Note: the PDK is modified. The flow below ran on IHP SG13G2 with a modified .lib file, in which the cells' delays, pin capacitances and power were randomly rescaled. The results are therefore not those of the original IHP SG13G2. The other PDK files (.lef, .gds, wire RC) are unchanged.

<file path="config.mk">
export PLATFORM = ihp-sg13g2
export DESIGN_NAME = riscv_fetch_flat
export DESIGN_NICKNAME = d
export VERILOG_FILES = /design/src/rtl/riscv_fetch_if.sv /design/src/rtl/riscv_fetch.sv /design/src/flat_wrapper.sv
export SDC_FILE = /design/constraint.sdc
export NUM_CORES = 1
export LEC_CHECK = 0
export BUFFER_PORTS_ARGS = -buffer_cell sg13g2_buf_1
export CAP_MARGIN = 15
export CORE_UTILIZATION = 45
export DETAILED_ROUTE_END_ITERATION = 8
export HOLD_SLACK_MARGIN = 0.05
export LIB_FILES = /design/modified/sg13g2_stdcell_typ_1p20V_25C.lib
export PLACE_DENSITY_LB_ADDON = 0.15
export RECOVER_POWER = 25
export SETUP_SLACK_MARGIN = 0.02
export SLEW_MARGIN = 40
export SYNTH_ARGS = -nofsm -noshare
export SYNTH_HDL_FRONTEND = slang
export SYNTH_SLANG_ARGS = --single-unit
</file>
<file path="constraint.sdc">
create_clock -name clk -period 4.7 [get_ports clk]
set_clock_uncertainty 0.2 [all_clocks]
set_input_delay 0.235 -clock clk [delete_from_list [all_inputs] [get_ports clk]]
set_output_delay 0.235 -clock clk [all_outputs]
set_load 0.005 [all_outputs]
</file>
<file path="src/rtl/riscv_fetch_if.sv">
// Instruction-fetch bus bundle: instruction-memory request/response,
// redirect from execute, and the valid/ready handshake toward decode.
// The fetch unit uses the master modport; memory/execute/decode side uses slave.
// Optional feature macro: FETCH_MISALIGN_TRAP_EN adds fetch_misalign.
interface riscv_fetch_if #(
    parameter int XLEN = 32
);
    logic            imem_req;
    logic [XLEN-1:0] imem_addr;
    logic            imem_rvalid;
    logic [XLEN-1:0] imem_rdata;
    logic            redir_valid;
    logic [XLEN-1:0] redir_pc;
    logic            id_valid;
    logic [XLEN-1:0] id_instr;
    logic [XLEN-1:0] id_pc;
    logic            id_ready;
    logic            fetch_busy;
`ifdef FETCH_MISALIGN_TRAP_EN
    logic            fetch_misalign;
`endif

    modport master (
        output imem_req,
        output imem_addr,
        input  imem_rvalid,
        input  imem_rdata,
        input  redir_valid,
        input  redir_pc,
        output id_valid,
        output id_instr,
        output id_pc,
        input  id_ready,
        output fetch_busy
`ifdef FETCH_MISALIGN_TRAP_EN
        ,
        output fetch_misalign
`endif
    );

    modport slave (
        input  imem_req,
        input  imem_addr,
        output imem_rvalid,
        output imem_rdata,
        output redir_valid,
        output redir_pc,
        input  id_valid,
        input  id_instr,
        input  id_pc,
        output id_ready,
        input  fetch_busy
`ifdef FETCH_MISALIGN_TRAP_EN
        ,
        input  fetch_misalign
`endif
    );
endinterface

</file>
<file path="src/rtl/riscv_fetch.sv">
// riscv_fetch: instruction fetch stage.
// Owns the PC, issues one word fetch at a time, buffers returned words with
// their PCs in a small FIFO, and hands them to decode via valid/ready.
// A redirect flushes the FIFO and any in-flight fetch, then restarts at the
// target. Optional feature macro: FETCH_MISALIGN_TRAP_EN (misaligned redirect
// target raises a sticky fetch_misalign flag and halts fetching).
module riscv_fetch #(
    parameter int              XLEN     = 32,
    parameter logic [XLEN-1:0] RESET_PC = 32'h0000_0000,
    parameter int              QDEPTH   = 2
) (
    input  logic                clk,
    input  logic                rst,
    riscv_fetch_if.master       bus
);

    localparam int PW = (QDEPTH > 1) ? $clog2(QDEPTH) : 1;
    localparam int CW = $clog2(QDEPTH + 1);
    localparam logic [CW-1:0]   QDEPTH_C = CW'(QDEPTH);
    localparam logic [CW-1:0]   CNT_ONE  = CW'(1'b1);
    localparam logic [PW-1:0]   PTR_ONE  = PW'(1'b1);
    localparam logic [XLEN-1:0] PC_STEP  = XLEN'(32'd4);
    localparam logic [XLEN-1:0] PC_ALIGN = ~(XLEN'(32'd3));

    typedef enum logic [1:0] {
        ST_ISSUE = 2'd0,
        ST_WAIT  = 2'd1,
        ST_DROP  = 2'd2
    } state_t;

    state_t          state_r;
    state_t          state_nxt_s;

    logic [XLEN-1:0] pc_r;
    logic [XLEN-1:0] req_pc_r;
    logic [XLEN-1:0] redir_target_s;

    logic [XLEN-1:0] q_instr_r [QDEPTH];
    logic [XLEN-1:0] q_pc_r    [QDEPTH];
    logic [PW-1:0]   rd_ptr_r;
    logic [PW-1:0]   wr_ptr_r;
    logic [CW-1:0]   count_r;

    logic            issue_s;
    logic            push_s;
    logic            pop_s;
    logic            q_empty_s;
    logic            id_valid_s;
    logic            fetch_blocked_s;

`ifdef FETCH_MISALIGN_TRAP_EN
    logic            misalign_r;

    // Target is taken unmodified; misalignment is flagged instead of hidden.
    assign redir_target_s  = bus.redir_pc;
    assign fetch_blocked_s = misalign_r;
    assign bus.fetch_misalign = misalign_r;

    // Sticky misalign flag, updated by every redirect.
    always_ff @(posedge clk or posedge rst) begin
        if (rst) begin
            misalign_r <= 1'b0;
        end else if (bus.redir_valid) begin
            misalign_r <= (bus.redir_pc[1:0] != 2'b00);
        end
    end
`else
    // Low address bits of the redirect target are dropped.
    assign redir_target_s  = bus.redir_pc & PC_ALIGN;
    assign fetch_blocked_s = 1'b0;
`endif

    // Head-of-queue view; a redirect suppresses id_valid in the same cycle.
    assign q_empty_s  = (count_r == {CW{1'b0}});
    assign id_valid_s = !q_empty_s && !bus.redir_valid;
    assign pop_s      = id_valid_s && bus.id_ready;

    assign bus.id_valid   = id_valid_s;
    assign bus.id_instr   = q_empty_s ? {XLEN{1'b0}} : q_instr_r[rd_ptr_r];
    assign bus.id_pc      = q_empty_s ? {XLEN{1'b0}} : q_pc_r[rd_ptr_r];
    assign bus.imem_req   = issue_s;
    assign bus.imem_addr  = pc_r;
    assign bus.fetch_busy = (state_r != ST_ISSUE);

    // FSM state register.
    always_ff @(posedge clk or posedge rst) begin
        if (rst) begin
            state_r <= ST_ISSUE;
        end else begin
            state_r <= state_nxt_s;
        end
    end

    // FSM next state, fetch issue and queue push decisions.
    always_comb begin
        state_nxt_s = state_r;
        issue_s     = 1'b0;
        push_s      = 1'b0;
        case (state_r)
            ST_ISSUE: begin
                // A free slot is required so the eventual response always fits.
                if (!rst && !bus.redir_valid && !fetch_blocked_s && (count_r < QDEPTH_C)) begin
                    issue_s     = 1'b1;
                    state_nxt_s = ST_WAIT;
                end else begin
                    state_nxt_s = ST_ISSUE;
                end
            end
            ST_WAIT: begin
                if (bus.redir_valid) begin
                    // A response in the redirect cycle is the stale one itself.
                    if (bus.imem_rvalid) begin
                        state_nxt_s = ST_ISSUE;
                    end else begin
                        state_nxt_s = ST_DROP;
                    end
                end else if (bus.imem_rvalid) begin
                    push_s      = 1'b1;
                    state_nxt_s = ST_ISSUE;
                end else begin
                    state_nxt_s = ST_WAIT;
                end
            end
            ST_DROP: begin
                if (bus.imem_rvalid) begin
                    state_nxt_s = ST_ISSUE;
                end else begin
                    state_nxt_s = ST_DROP;
                end
            end
            default: begin
                state_nxt_s = ST_ISSUE;
            end
        endcase
    end

    // Program counter and PC of the outstanding request.
    always_ff @(posedge clk or posedge rst) begin
        if (rst) begin
            pc_r     <= RESET_PC;
            req_pc_r <= RESET_PC;
        end else if (bus.redir_valid) begin
            pc_r <= redir_target_s;
        end else if (issue_s) begin
            req_pc_r <= pc_r;
            pc_r     <= pc_r + PC_STEP;
        end
    end

    // Instruction FIFO; a redirect flushes it and wins over push and pop.
    always_ff @(posedge clk or posedge rst) begin
        if (rst) begin
            rd_ptr_r <= {PW{1'b0}};
            wr_ptr_r <= {PW{1'b0}};
            count_r  <= {CW{1'b0}};
            for (int i = 0; i < QDEPTH; i++) begin
                q_instr_r[i] <= {XLEN{1'b0}};
                q_pc_r[i]    <= {XLEN{1'b0}};
            end
        end else if (bus.redir_valid) begin
            rd_ptr_r <= {PW{1'b0}};
            wr_ptr_r <= {PW{1'b0}};
            count_r  <= {CW{1'b0}};
        end else begin
            if (push_s) begin
                q_instr_r[wr_ptr_r] <= bus.imem_rdata;
                q_pc_r[wr_ptr_r]    <= req_pc_r;
                wr_ptr_r            <= wr_ptr_r + PTR_ONE;
            end
            if (pop_s) begin
                rd_ptr_r <= rd_ptr_r + PTR_ONE;
            end
            case ({push_s, pop_s})
                2'b10:   count_r <= count_r + CNT_ONE;
                2'b01:   count_r <= count_r - CNT_ONE;
                default: count_r <= count_r;
            endcase
        end
    end

endmodule

</file>
<file path="src/flat_wrapper.sv">
// flat-port wrapper written by rule: the top's interface ports become plain ports
module riscv_fetch_flat 
#(
    parameter int              XLEN     = 32,
    parameter logic [XLEN-1:0] RESET_PC = 32'h0000_0000,
    parameter int              QDEPTH   = 2
)
  (clk, rst, bus_imem_req, bus_imem_addr, bus_imem_rvalid, bus_imem_rdata, bus_redir_valid, bus_redir_pc, bus_id_valid, bus_id_instr, bus_id_pc, bus_id_ready, bus_fetch_busy);
  riscv_fetch_if #(.XLEN(XLEN)) bus_i ();
  input  logic clk;
  input  logic rst;
  output wire logic [$bits(bus_i.imem_req)-1:0] bus_imem_req;
  output wire logic [$bits(bus_i.imem_addr)-1:0] bus_imem_addr;
  input wire logic [$bits(bus_i.imem_rvalid)-1:0] bus_imem_rvalid;
  input wire logic [$bits(bus_i.imem_rdata)-1:0] bus_imem_rdata;
  input wire logic [$bits(bus_i.redir_valid)-1:0] bus_redir_valid;
  input wire logic [$bits(bus_i.redir_pc)-1:0] bus_redir_pc;
  output wire logic [$bits(bus_i.id_valid)-1:0] bus_id_valid;
  output wire logic [$bits(bus_i.id_instr)-1:0] bus_id_instr;
  output wire logic [$bits(bus_i.id_pc)-1:0] bus_id_pc;
  input wire logic [$bits(bus_i.id_ready)-1:0] bus_id_ready;
  output wire logic [$bits(bus_i.fetch_busy)-1:0] bus_fetch_busy;
  assign bus_imem_req = bus_i.imem_req;
  assign bus_imem_addr = bus_i.imem_addr;
  assign bus_i.imem_rvalid = bus_imem_rvalid;
  assign bus_i.imem_rdata = bus_imem_rdata;
  assign bus_i.redir_valid = bus_redir_valid;
  assign bus_i.redir_pc = bus_redir_pc;
  assign bus_id_valid = bus_i.id_valid;
  assign bus_id_instr = bus_i.id_instr;
  assign bus_id_pc = bus_i.id_pc;
  assign bus_i.id_ready = bus_id_ready;
  assign bus_fetch_busy = bus_i.fetch_busy;
  riscv_fetch #(.XLEN(XLEN), .RESET_PC(RESET_PC), .QDEPTH(QDEPTH)) u_core (.clk(clk), .rst(rst), .bus(bus_i));
endmodule
</file>
<file path="ihp-sg13g2_excerpts/config.mk">
# From ihp-sg13g2/config.mk (excerpt)
# A value set with ?= is a default, which the design's own settings replace.
export DONT_USE_CELLS += \
sg13g2_lgcp_1 \
sg13g2_sighold \
sg13g2_slgcp_1 \
sg13g2_dfrbp_2
export CORE_MARGIN ?= 17.5
export PLACE_DENSITY ?= 0.65
export MIN_ROUTING_LAYER    ?= Metal2
export MAX_ROUTING_LAYER    ?= Metal5
</file>
<file path="ihp-sg13g2_excerpts/tech.lef">
# From ihp-sg13g2/lef/sg13g2_tech.lef (excerpt)
LAYER Metal2
  TYPE ROUTING ;
  DIRECTION VERTICAL ;
  PITCH 0.48 ;
  WIDTH 0.20 ;
END Metal2
LAYER Metal3
  TYPE ROUTING ;
  DIRECTION HORIZONTAL ;
  PITCH 0.42 ;
  WIDTH 0.20 ;
END Metal3
LAYER Metal4
  TYPE ROUTING ;
  DIRECTION VERTICAL ;
  PITCH 0.48 ;
  WIDTH 0.20 ;
END Metal4
LAYER Metal5
  TYPE ROUTING ;
  DIRECTION HORIZONTAL ;
  PITCH 0.42 ;
  WIDTH 0.20 ;
END Metal5
# From ihp-sg13g2/lef/sg13g2_stdcell.lef (excerpt)
SITE CoreSite
  CLASS CORE ;
  SIZE 0.48 BY 3.78 ;
END CoreSite
</file>
<file path="ihp-sg13g2_excerpts/setRC.tcl">
# From ihp-sg13g2/setRC.tcl (excerpt)
# kohm/um and pF/um, for estimates until the routed wires are extracted.
set_layer_rc -layer Metal2 -resistance 2.53519E-03 -capacitance 1.69121E-04
set_layer_rc -layer Metal3 -resistance 1.54329E-03 -capacitance 1.82832E-04
set_layer_rc -layer Metal4 -resistance 6.31424E-04 -capacitance 1.66454E-04
set_layer_rc -layer Metal5 -resistance 6.84051E-04 -capacitance 8.57431E-05
set_wire_rc -signal -resistance 2.07259E-03 -capacitance 1.73072E-04
set_wire_rc -clock -resistance 2.48603E-03 -capacitance 1.44812E-04
</file>
<file path="ihp-sg13g2_excerpts/modified/cells.lib">
/* Modified .lib (not the original IHP SG13G2 values) */
/* Excerpt of the modified library that the flow read. Cells: for some kinds of gate, the type with
   the most total area after synthesis (run 1). Some cells of the worst setup path after layout (run
   1) are included. Delay tables are given for some arcs of that path, cut to the rows and columns
   near its slews and loads. Of an arc's conditions, only those that set its delay on the path are
   kept. The other tables are samples, cut to their first index points. Everything else is left out.
   */
/* /design/modified/sg13g2_stdcell_typ_1p20V_25C.lib (modified) */
library (sg13g2_stdcell_typ_1p20V_25C) {
  delay_model : table_lookup;
  capacitive_load_unit (1,pf);
  leakage_power_unit : "1pW";
  time_unit : "1ns";
  voltage_unit : "1V";
  nom_voltage : 1.2;
  power_lut_template (POWER_7x7ds1) {
    variable_1 : input_transition_time;
    variable_2 : total_output_net_capacitance;
  }
  lu_table_template (TIMING_DELAY_7x7ds1) {
    variable_1 : input_net_transition;
    variable_2 : total_output_net_capacitance;
  }
  power_lut_template (passive_POWER_7x1ds1) {
    variable_1 : input_transition_time;
  }
  cell (sg13g2_a21oi_1) {
    area : 9.072;
    cell_leakage_power : 105.319;
    pin (Y) {
      direction : "output";
      function : "!((A1*A2)+B1)";
      timing () {
        related_pin : "A1";
        timing_sense : negative_unate;
        timing_type : combinational;
        cell_rise (TIMING_DELAY_7x7ds1) {
          index_1 ("0.0186, 0.0966, 0.174");
          index_2 ("0.001, 0.0234, 0.039");
          values ( \
            "0.0497248, 0.189425, 0.28486", \
            "0.0770067, 0.223832, 0.319716", \
            "0.0919408, 0.252759, 0.349864" \
          );
        }
      }
    }
    pin (A1) {
      direction : "input";
      capacitance : 0.00322489;
    }
    pin (A2) {
      direction : "input";
      capacitance : 0.00326295;
    }
    pin (B1) {
      direction : "input";
      capacitance : 0.00307977;
    }
  }
  cell (sg13g2_and4_1) {
    area : 14.5152;
    cell_leakage_power : 164.062;
    pin (X) {
      direction : "output";
      function : "(A*B*C*D)";
      timing () {
        related_pin : "A";
        timing_sense : positive_unate;
        timing_type : combinational;
        cell_rise (TIMING_DELAY_7x7ds1) {
          index_1 ("0.0186, 0.0966, 0.174");
          index_2 ("0.001, 0.0234");
          values ( \
            "0.145642, 0.251712", \
            "0.184141, 0.291089", \
            "0.215584, 0.323706" \
          );
        }
      }
    }
    pin (A) {
      direction : "input";
      capacitance : 0.00222758;
    }
    pin (B) {
      direction : "input";
      capacitance : 0.00234604;
    }
    pin (C) {
      direction : "input";
      capacitance : 0.00234172;
    }
    pin (D) {
      direction : "input";
      capacitance : 0.0023492;
    }
  }
  cell (sg13g2_buf_1) {
    area : 7.2576;
    cell_leakage_power : 70.6029;
    pin (X) {
      direction : "output";
      function : "A";
      timing () {
        related_pin : "A";
        timing_sense : positive_unate;
        timing_type : combinational;
        cell_rise (TIMING_DELAY_7x7ds1) {
          index_1 ("0.0966, 0.174, 0.3294, 0.6408, 1.263");
          index_2 ("0.0234, 0.039, 0.0648");
          values ( \
            "0.144751, 0.187089, 0.256749", \
            "0.165656, 0.207913, 0.277691", \
            "0.196623, 0.2388, 0.308263", \
            "0.241538, 0.283353, 0.352728", \
            "0.305717, 0.347457, 0.416277" \
          );
        }
      }
    }
    pin (A) {
      direction : "input";
      capacitance : 0.00237656;
    }
  }
  cell (sg13g2_dfrbpq_1) {
    area : 48.9888;
    cell_leakage_power : 505.411;
    pin (Q) {
      direction : "output";
      function : "IQ";
      timing () {
        related_pin : "CLK";
        timing_sense : non_unate;
        timing_type : rising_edge;
        cell_rise (TIMING_DELAY_7x7ds1) {
          index_1 ("0.0186, 0.0966, 0.174");
          index_2 ("0.001, 0.0234");
          values ( \
            "0.139118, 0.197185", \
            "0.172556, 0.231135", \
            "0.195401, 0.253873" \
          );
        }
      }
    }
    pin (CLK) {
      direction : "input";
      capacitance : 0.00246502;
      internal_power () {
        rise_power (passive_POWER_7x1ds1) {
          index_1 ("0.0186, 0.0966");
          values ( \
            "0.0124829, 0.0120464" \
          );
        }
      }
    }
    pin (D) {
      direction : "input";
      capacitance : 0.00126346;
    }
    pin (RESET_B) {
      direction : "input";
      capacitance : 0.00452713;
    }
    ff (IQ,IQN) {
      clear : "RESET_B'";
      clocked_on : "CLK";
      next_state : "D";
    }
  }
  cell (sg13g2_inv_1) {
    area : 5.4432;
    cell_leakage_power : 54.1828;
    pin (Y) {
      direction : "output";
      function : "!(A)";
      timing () {
        related_pin : "A";
        timing_sense : negative_unate;
        timing_type : combinational;
        cell_rise (TIMING_DELAY_7x7ds1) {
          index_1 ("0.0186, 0.0966");
          index_2 ("0.001, 0.0234, 0.039");
          values ( \
            "0.0273511, 0.112913, 0.170422", \
            "0.0529784, 0.169414, 0.229215" \
          );
        }
      }
    }
    pin (A) {
      direction : "input";
      capacitance : 0.00237998;
    }
  }
  cell (sg13g2_mux2_1) {
    area : 18.144;
    cell_leakage_power : 147.803;
    pin (X) {
      direction : "output";
      function : "(!S*A0)+(S*A1)";
      timing () {
        related_pin : "S";
        timing_sense : negative_unate;
        timing_type : combinational;
        when : "(A0 * !A1)";
        cell_fall (TIMING_DELAY_7x7ds1) {
          index_1 ("0.0966, 0.174, 0.3294");
          index_2 ("0.001, 0.0234, 0.039");
          values ( \
            "0.230469, 0.318916, 0.36749", \
            "0.258976, 0.347265, 0.396038", \
            "0.299868, 0.388282, 0.436922" \
          );
        }
      }
      internal_power () {
        related_pin : "S";
        rise_power (POWER_7x7ds1) {
          index_1 ("0.0186, 0.0966, 0.174");
          index_2 ("0.001, 0.0234");
          values ( \
            "0.00717065, 0.00747132", \
            "0.00709849, 0.00738392", \
            "0.00707384, 0.00730334" \
          );
        }
      }
    }
    pin (A0) {
      direction : "input";
      capacitance : 0.00286397;
    }
    pin (A1) {
      direction : "input";
      capacitance : 0.00297115;
    }
    pin (S) {
      direction : "input";
      capacitance : 0.00520182;
    }
  }
  cell (sg13g2_nand2_1) {
    area : 7.2576;
    cell_leakage_power : 57.6844;
    pin (Y) {
      direction : "output";
      function : "!(A*B)";
      timing () {
        related_pin : "B";
        timing_sense : negative_unate;
        timing_type : combinational;
        cell_fall (TIMING_DELAY_7x7ds1) {
          index_1 ("0.0966, 0.174, 0.3294");
          index_2 ("0.001, 0.0234");
          values ( \
            "0.0573066, 0.158458", \
            "0.0710124, 0.188505", \
            "0.0886398, 0.237683" \
          );
        }
      }
      internal_power () {
        related_pin : "B";
        rise_power (POWER_7x7ds1) {
          index_1 ("0.0186, 0.0966");
          index_2 ("0.001, 0.0234, 0.039");
          values ( \
            "0.00170715, 0.00183627, 0.00181467", \
            "0.00157364, 0.00171714, 0.00172169" \
          );
        }
      }
    }
    pin (A) {
      direction : "input";
      capacitance : 0.00282821;
    }
    pin (B) {
      direction : "input";
      capacitance : 0.00291856;
    }
  }
  cell (sg13g2_nor3_1) {
    area : 9.072;
    cell_leakage_power : 76.0673;
    pin (Y) {
      direction : "output";
      function : "!(A+B+C)";
      timing () {
        related_pin : "C";
        timing_sense : negative_unate;
        timing_type : combinational;
        cell_rise (TIMING_DELAY_7x7ds1) {
          index_1 ("0.0966, 0.174, 0.3294");
          index_2 ("0.039, 0.0648");
          values ( \
            "0.443594, 0.681081", \
            "0.475108, 0.712831", \
            "0.542544, 0.780423" \
          );
        }
      }
    }
    pin (A) {
      direction : "input";
      capacitance : 0.00243889;
    }
    pin (B) {
      direction : "input";
      capacitance : 0.00244803;
    }
    pin (C) {
      direction : "input";
      capacitance : 0.002348;
    }
  }
  cell (sg13g2_o21ai_1) {
    area : 9.072;
    cell_leakage_power : 158.3;
    pin (Y) {
      direction : "output";
      function : "!((A1+A2)*B1)";
      timing () {
        related_pin : "A1";
        timing_sense : negative_unate;
        timing_type : combinational;
        cell_rise (TIMING_DELAY_7x7ds1) {
          index_1 ("0.0186, 0.0966, 0.174");
          index_2 ("0.001, 0.0234");
          values ( \
            "0.0608258, 0.203501", \
            "0.086767, 0.232989", \
            "0.103634, 0.258226" \
          );
        }
      }
    }
    pin (A1) {
      direction : "input";
      capacitance : 0.00330412;
    }
    pin (A2) {
      direction : "input";
      capacitance : 0.00327379;
    }
    pin (B1) {
      direction : "input";
      capacitance : 0.00314544;
    }
  }
  cell (sg13g2_or4_1) {
    area : 14.5152;
    cell_leakage_power : 139.002;
    pin (X) {
      direction : "output";
      function : "(A+B+C+D)";
      timing () {
        related_pin : "A";
        timing_sense : positive_unate;
        timing_type : combinational;
        cell_rise (TIMING_DELAY_7x7ds1) {
          index_1 ("0.0186, 0.0966, 0.174");
          index_2 ("0.001, 0.0234, 0.039");
          values ( \
            "0.074305, 0.15091, 0.199514", \
            "0.121693, 0.19813, 0.24675", \
            "0.154439, 0.232234, 0.280677" \
          );
        }
      }
    }
    pin (A) {
      direction : "input";
      capacitance : 0.00214792;
    }
    pin (B) {
      direction : "input";
      capacitance : 0.00207263;
    }
    pin (C) {
      direction : "input";
      capacitance : 0.00204544;
    }
    pin (D) {
      direction : "input";
      capacitance : 0.0019773;
    }
  }
  cell (sg13g2_tielo) {
    area : 7.2576;
    cell_leakage_power : 46.8569;
    pin (L_LO) {
      direction : "output";
      function : "0";
    }
  }
  cell (sg13g2_xnor2_1) {
    area : 14.5152;
    cell_leakage_power : 124.651;
    pin (Y) {
      direction : "output";
      function : "!(A^B)";
      timing () {
        related_pin : "A";
        timing_sense : non_unate;
        timing_type : combinational;
        cell_rise (TIMING_DELAY_7x7ds1) {
          index_1 ("0.0186, 0.0966");
          index_2 ("0.001, 0.0234, 0.039");
          values ( \
            "0.0456927, 0.156589, 0.232131", \
            "0.0688278, 0.18361, 0.259458" \
          );
        }
      }
    }
    pin (A) {
      direction : "input";
      capacitance : 0.00444121;
    }
    pin (B) {
      direction : "input";
      capacitance : 0.00401976;
    }
  }
}
</file>
(results with the modified .lib)
### Yosys cells after proc, flatten, opt, wreduce, memory -nomap -nowiden

Cells that the tools add are included.

| operators by class | value |
|---|---|
| magnitude comparators | 4 |
| mux-type cells | 30 |
| eq/ne operators | 4 |
| reductions and logical operators | 17 |
| bitwise gates (word level) | 3 |
| add/sub/neg operators | 5 |

Operators by type and width:

| cell | number |
|---|---|
| 32-bit 2-to-1 mux | 11 |
| 64-bit bitwise mux | 2 |
| 32-bit by 3-bit adder with 32-bit output, second input constant | 1 |
| 32-bit demux with 1-bit select | 1 |
| 1-bit 2-to-1 mux | 11 |
| 2-bit nonzero test | 4 |
| 2-bit 2-to-1 mux | 3 |
| 2-bit one-hot mux with 3 select lines | 1 |
| 1-bit logical AND | 5 |
| 2-bit by 1-bit equality test with 1-bit output, second input constant | 2 |
| 2-bit equality test, second input constant | 2 |
| 2-bit >= comparator, second input constant | 2 |
| 2-bit zero test | 2 |
| 1-bit inverter with 2-bit output | 2 |
| 2-bit one-hot mux with 2 select lines | 1 |
| 2-bit AND reduction | 2 |
| 1-bit zero test | 3 |
| 3-bit nonzero test | 1 |
| 1-bit adder, second input constant | 2 |
| 2-bit by 1-bit adder with 2-bit output, second input constant | 1 |
| 2-bit by 1-bit < comparator with 1-bit output, second input constant | 1 |
| 2-bit < comparator, second input constant | 1 |
| 2-bit by 1-bit subtractor with 2-bit output, second input constant | 1 |
| 1-bit inverter | 1 |

| storage, ports and cells | value |
|---|---|
| bits of input ports | 69 |
| register bits | 198 |
| logic and storage cells | 73 |

### Longest topological paths before layout

Gate-level depths: netlist (run 1).

| logic depth | value |
|---|---|
| depth in word-level cells | 7 |
| mapped depth | 9 |
| gate-level depth less buffers | 5 |

### Worst setup path after synthesis (run 1)

OpenSTA, ideal clock, no wires.

| path | value |
|---|---|
| path type | input to register |
| from | in rst |
| to | reg u_core.pc_r[29] (netlist: u_core.bus.imem_addr[29]) |
| library setup time | 0.107 ns |
| path slack | 3.213 ns |
| stages | 7 |
| buffers on the path | 2 |
| data arrival time | 1.180 ns |
| required time | 4.393 ns |
| cells stage by stage | or4_1 > buf_4 > or4_1 > buf_4 > nor4_2 > xor2_1 > mux2_1 |

| between the ends | value |
|---|---|
| word-level cells in the longest chain between the ends | 6 |

RTL lines:

| what | RTL line | source |
|---|---|---|
| from (decl) | flat_wrapper.sv:11 | `input logic rst;` |
| 1-bit zero test (no source line) | - |  |
| 1-bit logical AND (2 in a row) | riscv_fetch.sv:102 | `if (!rst && !bus.redir_valid && !fetch_blocked_s && (count_r < QDEPTH_C)) begin` |
| 1-bit 2-to-1 mux | riscv_fetch.sv:102 |  |
| 1-bit 2-to-1 mux | riscv_fetch.sv:99 | `case (state_r)` |
| 2-bit nonzero test (no source line) | - |  |
| to (signal assigned) | riscv_fetch.sv:143 | `pc_r <= redir_target_s;` |
| to (signal assigned) | riscv_fetch.sv:146 | `pc_r <= pc_r + PC_STEP;` |
| to (decl) | riscv_fetch.sv:34 | `logic [XLEN-1:0] pc_r;` |

Every way passes these cells.
A chain may end at the register's enable or synchronous reset.

### Worst setup path in the final report (run 1)

| path | value |
|---|---|
| from | reg u_core.state_r[0] |
| to | reg u_core.q_instr_r[59] (netlist bit) |

| between the ends | value |
|---|---|
| word-level cells in the longest chain between the ends | 3 |

RTL lines:

| what | RTL line | source |
|---|---|---|
| from (decl) | riscv_fetch.sv:31 | `state_t state_r;` |
| from (signal assigned) | riscv_fetch.sv:90 | `state_r <= state_nxt_s;` |
| 2-bit by 1-bit equality test with 1-bit output | riscv_fetch.sv:99 |  |
| 1-bit 2-to-1 mux | riscv_fetch.sv:99 |  |
| 2-bit AND reduction (no source line) | - |  |
| to (signal, indexed assignment) | riscv_fetch.sv:157 | `q_instr_r[i] <= {XLEN{1'b0}};` |
| to (signal, indexed assignment) | riscv_fetch.sv:166 | `q_instr_r[wr_ptr_r] <= bus.imem_rdata;` |
| to (decl) | riscv_fetch.sv:38 | `logic [XLEN-1:0] q_instr_r [QDEPTH];` |

Every way passes these cells.

### Use of the excerpt's cells after synthesis (run 1)

Instances and area:

| cell | number | area (sq um) |
|---|---|---|
| dfrbpq_1 | 190 | 9307.9 |
| mux2_1 | 157 | 2848.6 |
| nand2_1 | 98 | 711.2 |
| a21oi_1 | 65 | 589.7 |
| xnor2_1 | 21 | 304.8 |
| buf_1 | 37 | 268.5 |
| o21ai_1 | 28 | 254.0 |
| nor3_1 | 13 | 117.9 |
| inv_1 | 9 | 49.0 |
| or4_1 | 3 | 43.5 |
| and4_1 | 1 | 14.5 |
| tielo | 1 | 7.3 |
| types not in the excerpt (16) | 146 | 1507.7 |
| total | 769 | 16024.7 |

### Slew, load and delay along the final worst setup path (run 1)

With extracted wires. A load is pins plus wire; the timer also models wire resistance, so a delay can differ from the table's value at that load.

| launch | value |
|---|---|
| path type | register to register |
| launch clock arrival | 0.3635 ns |

Arcs:

| cell | arc | edges | wire delay to the input (ns) | slew at the input (ns) | load capacitance (pF) | cell delay (ns) |
|---|---|---|---|---|---|---|
| dfrbpq_1 | CLK->Q | rise->rise | 0.0000 | 0.0244 | 0.0126 | 0.1717 |
| nor2b_1 | B_N->Y | rise->rise | 0.0001 | 0.0535 | 0.0200 | 0.2082 |
| nand2_1 | B->Y | rise->fall | 0.0001 | 0.1886 | 0.0178 | 0.1628 |
| nor3_1 | C->Y | fall->rise | 0.0003 | 0.1258 | 0.0511 | 0.5658 |
| buf_1 | A->X | rise->rise | 0.0014 | 0.6844 | 0.0470 | 0.3089 |
| buf_1 | A->X | rise->rise | 0.0009 | 0.1928 | 0.0300 | 0.1873 |
| buf_1 | A->X | rise->rise | 0.0003 | 0.1251 | 0.0612 | 0.2539 |
| mux2_1 | S->X | rise->fall | 0.0010 | 0.2457 | 0.0053 | 0.2947 |

| end of the path | value |
|---|---|
| data arrival time | 2.5209 ns |
| required time | 4.7535 ns |
| path slack | 2.2326 ns |

(results with the modified .lib)
==> results.ini, run 1 <==
[floorplan]
taps=0
ioPinCount=168
core_area_um2=34850
start_util=0.4598
die_w_um=223.7
dieArea_um2=50040
rows=49
die_h_um=223.7

[flow_run]
drv_cap=0

[sta]
period_needed_ps=2467
fin_setup_tns_ps=0
relSlewSlack=0.7270
drv_fanout=1
hold_viol=0
fin_crit_sh=0.5250
tightestPinTransition_ps=684.4
fmax_ghz=0.4053
setup_viol=0
rsz0062_at_grt=no
drv_slew=0

[cells_and_area]
fin_nets=1158
drive_gt1_frac=0.04867
multi_input_area_um2=6089
seq_area_um2=9308
antenna_cells=0
syn_to_final_growth_pct=24.85
fill_cells=1779
fin_area_um2=20010

[setup_path]
path_class=reg2reg
endpoint_kind=register
worstPathArrival_ps=2520
worst_setup_path_start_kind=register
crit_fanout=8
cp_top_family=simple AND/OR/NAND/NOR gates
critPathRequiredTime_ps=4750
crit_buf_inv=3
crit_path_frequent_cell=buf_1
cp.depth=7
r2r_cells=7
max_stage_delay_ps=570
crit_chain=nor2b_1 -> nand2_1 -> nor3_1 -> buf_1 -> buf_1 -> buf_1 -> mux2_1
critical-path-slowest-cell=nor3_1

[global_routing]
antenna_found_initial=0
grt_use_total=0.08257
overflow=0
grt_pass1_wl_um=49060
grt_max_degree=17
grt_pass1_vias=7053

[routing]
first_pass_iters=4
post-route-drc-count=0
avgViaCountPerCell=5.958
wl_metal2_um=16830
avgRoutedWirePerCell_um=28.46
dr_wl_metal4_um=314
ant_nets=0
wl_metal3_um=13850
finalWirelength_um=30990
dr.first_iter.drc_count=300
via_count=6488

[power_and_ir_drop]
p_comb_frac=0.083
leakage_uw=0.8617
seqPwrFrac=0.640
ir_drop_uv=4753
p_per_area_nw_per_um2=250.5
clkPwrFrac=0.277
p_sw_frac=0.1593
switching_power_uw=798.4
p_int_uw=4213

[cts]
path_clk_slew_ps=30
numCtsBuffers=49
cts_htree_levels=5
cts_tree=built
clk_latency_ps=370
clock_path_buffers=3
cts_sinks=190
cts_root_buffer=buf_8
cts_resized=0

[logic_synthesis]
yosysTopAreaCell=dfrbpq_1
synth_most_common_cell=dfrbpq_1
yosysWarnings=1
synthesis.area_um2=16020
yosys-top-cells-count=dfrbpq_1, mux2_1, nand2_1
synth_ff_type=dfrbpq_1
synth.distinct_cells=28
netlist_instances=769
yosys_register_bits=190
ys_top_cells_by_area=dfrbpq_1, mux2_1, nand2_1
synth_top_area_share=0.5808
avgSynthCellArea_um2=20.84
yosysSeqAreaShare=0.5808

[placement]
dpl_cell_area_um2=17330
gp_routability_congestion=0.5564
hpwlAfterDp_um=23800
port_buffers=161

[run_status]
violations=fanout limit
status=finished with violations

[hold_path]
worstHoldPathType=in2async

-- path summary, 6_finish.rpt --
| path | from | endpoint | slack [ps] |
|---|---|---|---|
| setup / recovery | u_core.state_r[0]$_DFF_PP0_ | u_core.q_instr_r[59]$_DFFE_PP0P_ | 2230 |
| hold / removal | rst | u_core.q_instr_r[29]$_DFFE_PP0P_ | 90 |
| setup reg to reg | u_core.state_r[0]$_DFF_PP0_ | u_core.q_instr_r[59]$_DFFE_PP0P_ | 2230 |
| hold reg to reg | u_core.bus.imem_addr[13]$_DFFE_PP0P_ | u_core.bus.imem_addr[13]$_DFFE_PP0P_ | 120 |
| max in group asynchronous | rst | u_core.bus.imem_addr[24]$_DFFE_PP0P_ | 3040 |
| min in group clk | rst | u_core.bus.imem_addr[2]$_DFFE_PP0P_ | 110 |
-- placed cells by master (no fill, tap or decap), types with 10 or more instances in the layout --
cell type / count
nor2_1: 13
xnor2_1: 21
xor2_1: 10
buf_1: 255
dlygate4sd3_1: 71
mux2_1: 157
nor3_1: 13
nand2_1: 98
a21oi_1: 65
nand2b_1: 66
o21ai_1: 28
dfrbpq_1: 190
buf_16: 16
buf_8: 33
-- sequential cells by signal (all words and copies together) (netlist names) --
register and cells:
u_core.rd_ptr_r 1, u_core.q_instr_r 64, u_core.state_r 2, u_core.count_r 2
u_core.q_pc_r 60, u_core.req_pc_r 30, u_core.bus.imem_addr 30, u_core.wr_ptr_r 1
-- power groups by stage --
stage	clock, uW	combinational (uW)	sequential [uW]
finish	1390	415	3210
global route	1480	464	3240
CTS	1410	419	3210
detailed placement	0	378	3230
global placement	0	365	3210
floorplan	0	284	3200
-- logic make-up (layout without fill, tap and decap cells) --
kind of cell | count (synthesis) | count (layout) | share of synthesized area
AO/OA/AOI/OAI | 95 | 95 | 0.05400
buffers and inverters | 69 | 386 | 0.03850
other | 1 | 4 | 0.0004529
flip-flops | 190 | 190 | 0.5808
AND/OR/NAND/NOR | 226 | 226 | 0.1204
multiplexers | 157 | 157 | 0.1778
XOR/XNOR | 31 | 31 | 0.02808
-- per-stage QoR --
| stage | instances | hold WS, ps | power [uW] | setup slack (ps) | util |
|---|---|---|---|---|---|
| 3_3_place_gp | 967 | 100.5 | 3578 | 2246 | 0.4972 |
| 6_report | 1089 | 91.28 | 5012 | 2233 | 0.5741 |
| 3_5_place_dp | 967 | 115.0 | 3610 | 2228 | 0.4972 |
| 2_1_floorplan | 772 | 84.88 | 3488 | 339.6 | - |
| 5_1_grt | 1089 | 114.4 | 5181 | 1984 | 0.5741 |
| 4_1_cts | 1089 | 77.27 | 5039 | 2238 | 0.5742 |
-- per-layer routing --
| layer | GRT usage | vias up | part of all wire |
|---|---|---|---|
| Metal5 | 0 | - | 0 |
| Metal4 | 0.0002610 | 0 | 0.010 |
| Metal3 | 0.1300 | 58 | 0.45 |
| Metal2 | 0.2084 | 3017 | 0.54 |
| Metal1 | - | 3413 | - |
-- layout make-up --
cell class	count	area share
clock buffers	51	0.07609
inverters	9	0.002449
multi-input cells	509	0.3043
flip-flops and latches	190	0.4652
tie cells	4	0.001451
repair buffers	326	0.1504
-- what timing repair did --
action	in CTS	in global routing
setup buffers	0	0
setup endpoints to repair	0	0
hold buffers	71	0
endpoints found under the hold margin	100	0
Note: power is estimated with default switching activity, not from simulation.
==> inputs of run 2 (changes only) <==
==> constraint.sdc (replaced) <==
create_clock -name clk -period 2.1 [get_ports clk]
set_clock_uncertainty 0.2 [all_clocks]
set_input_delay 0.105 -clock clk [delete_from_list [all_inputs] [get_ports clk]]
set_output_delay 0.105 -clock clk [all_outputs]
set_load 0.005 [all_outputs]
(results with the modified .lib)
==> results.ini, run 2 (synthesis gave the netlist of run 1 again) <==
[run_status]
status=finished with violations
violations=fanout limit

[power_and_ir_drop]
ir_drop_uv=5833
p_comb_frac=0.086
switching_power_uw=1804
p_total_uw=11260
leakage_uw=0.8457
p_per_area_nw_per_um2=548.7
p_sw_frac=0.1602
clkPwrFrac=0.276
p_int_uw=9457
seqPwrFrac=0.638

[global_routing]
antenna_found_initial=0
grt_pass1_vias=7287
grt_max_degree=17
grt_use_total=0.08541
overflow=0
grt_pass1_wl_um=50450

[cts]
cts_hold_buf=97
cts_root_buffer=buf_8
postCtsSetupRepairBufs=0
clk_latency_ps=360
cts_sinks=190
cts_htree_levels=5
cts_resized=0
path_clk_slew_ps=30
numCtsBuffers=49
clock_path_buffers=3
cts_tree=built

[hold_path]
worstHoldPathType=in2reg

[routing]
dr_wl_metal4_um=743
avgRoutedWirePerCell_um=28.49
first_pass_iters=4
ant_nets=0
avgViaCountPerCell=5.923
wl_metal2_um=16470
finalWirelength_um=32110
wl_metal3_um=14900
via_count=6675
dr.first_iter.drc_count=286
post-route-drc-count=0

[placement]
hpwlAfterDp_um=23830
port_buffers=161
dp_worst_setup_slack_ps=278.9
gp_routability_congestion=0.5532

[cells_and_area]
syn_to_final_growth_pct=28.10
fin_nets=1196
postLayoutCoreUtil=0.5890
fill_cells=1724
antenna_cells=0
largest_reg_flops=64
final_cell_mix=buf_1, dfrbpq_1, mux2_1
mostFrequentLayoutCell=buf_1
reg_top3=u_core.q_instr_r (64), u_core.q_pc_r (60)
drive_gt1_frac=0.05146
largest_register=u_core.q_instr_r

[floorplan]
taps=0
dieArea_um2=50040
die_h_um=223.7
core_area_um2=34850
start_util=0.4598
rows=49
ioPinCount=168
die_w_um=223.7

[sta]
fin_setup_tns_ps=0
layout_setup_ws_ps=201.5
fin_crit_sh=0.9040
rsz0062_at_grt=no
drv_fanout=1
fmax_ghz=0.5267
setup_viol=0
relSlewSlack=0.8752
drv_slew=0
period_needed_ps=1898
hold_viol=0
tightestPinTransition_ps=313.0

[flow_run]
drv_cap=0

[setup_path]
crit_fanout=8
worst_setup_path_start_kind=register
worstPathArrival_ps=1950
endpoint_kind=register
critPathRequiredTime_ps=2150
path_class=reg2reg

run 2: cell types whose count changed in the layout (fill, tap and decap cells not counted), sizes merged:
cell	before	now
buf	306	318
dlygate4sd3	71	97
run 2: path summary, 6_finish.rpt:
| check | start | end | slack, ps | cells after the start |
|---|---|---|---|---|
| setup / recovery | u_core.state_r[0]$_DFF_PP0_ | u_core.q_instr_r[49]$_DFFE_PP0P_ | 200 | 7 |
| hold / removal | bus_imem_rvalid | u_core.state_r[1]$_DFF_PP0_ | 80 | 3 |
| setup reg to reg | u_core.state_r[0]$_DFF_PP0_ | u_core.q_instr_r[49]$_DFFE_PP0P_ | 200 | 7 |
| hold reg to reg | u_core.state_r[0]$_DFF_PP0_ | u_core.state_r[1]$_DFF_PP0_ | 120 | 3 |
| max in group asynchronous | rst | u_core.q_instr_r[60]$_DFFE_PP0P_ | 690 | 6 |
| min in group asynchronous | rst | u_core.req_pc_r[8]$_DFFE_PP0P_ | 420 | 4 |
run 2: per-stage QoR:
| stage | hold slack [ps] | cell area (um^2) | std cells |
|---|---|---|---|
| 2_1_floorplan | -42.44 | 16050 | 772 |
| 3_3_place_gp | 53.51 | 17430 | 979 |
| 3_5_place_dp | 56.48 | 17430 | 979 |
| 4_1_cts | 52.28 | 20540 | 1127 |
| 5_1_grt | 68.50 | 20530 | 1127 |
| 6_report | 78.99 | 20530 | 1127 |
run 2: worst max-delay path: stages, from the launching register on:
cell,delay (ps)
dfrbpq_1,170
nor2b_1,210
nand2_1,200
nor3_1,170
buf_2,150
buf_2,160
buf_1,240
mux2_1,290
run 2: per-layer routing:
metal   share of wire  GRT usage
Metal2           0.51     0.2050
Metal3           0.46     0.1423
Metal4          0.023  0.0006960
Metal5              0          0
run 2: layout make-up:
cell class / instances / area, um^2 / area share
Sequential cell: 190 / 9308 / 0.4534
Multi-Input combinational cell: 509 / 6089 / 0.2966
Timing Repair Buffer: 364 / 3531 / 0.1720
Clock buffer: 51 / 1522 / 0.07416
Inverter: 9 / 48.99 / 0.002386
Tie cell: 4 / 29.03 / 0.001414
run 2: power by group through the flow:
stage	Combinational (uW)	Clock, uW	Sequential, uW
2_1_floorplan	635	0	7110
3_3_place_gp	823	0	7200
3_5_place_dp	854	0	7230
4_1_cts	974	3160	7190
5_1_grt	1080	3320	7260
6_report	969	3110	7190
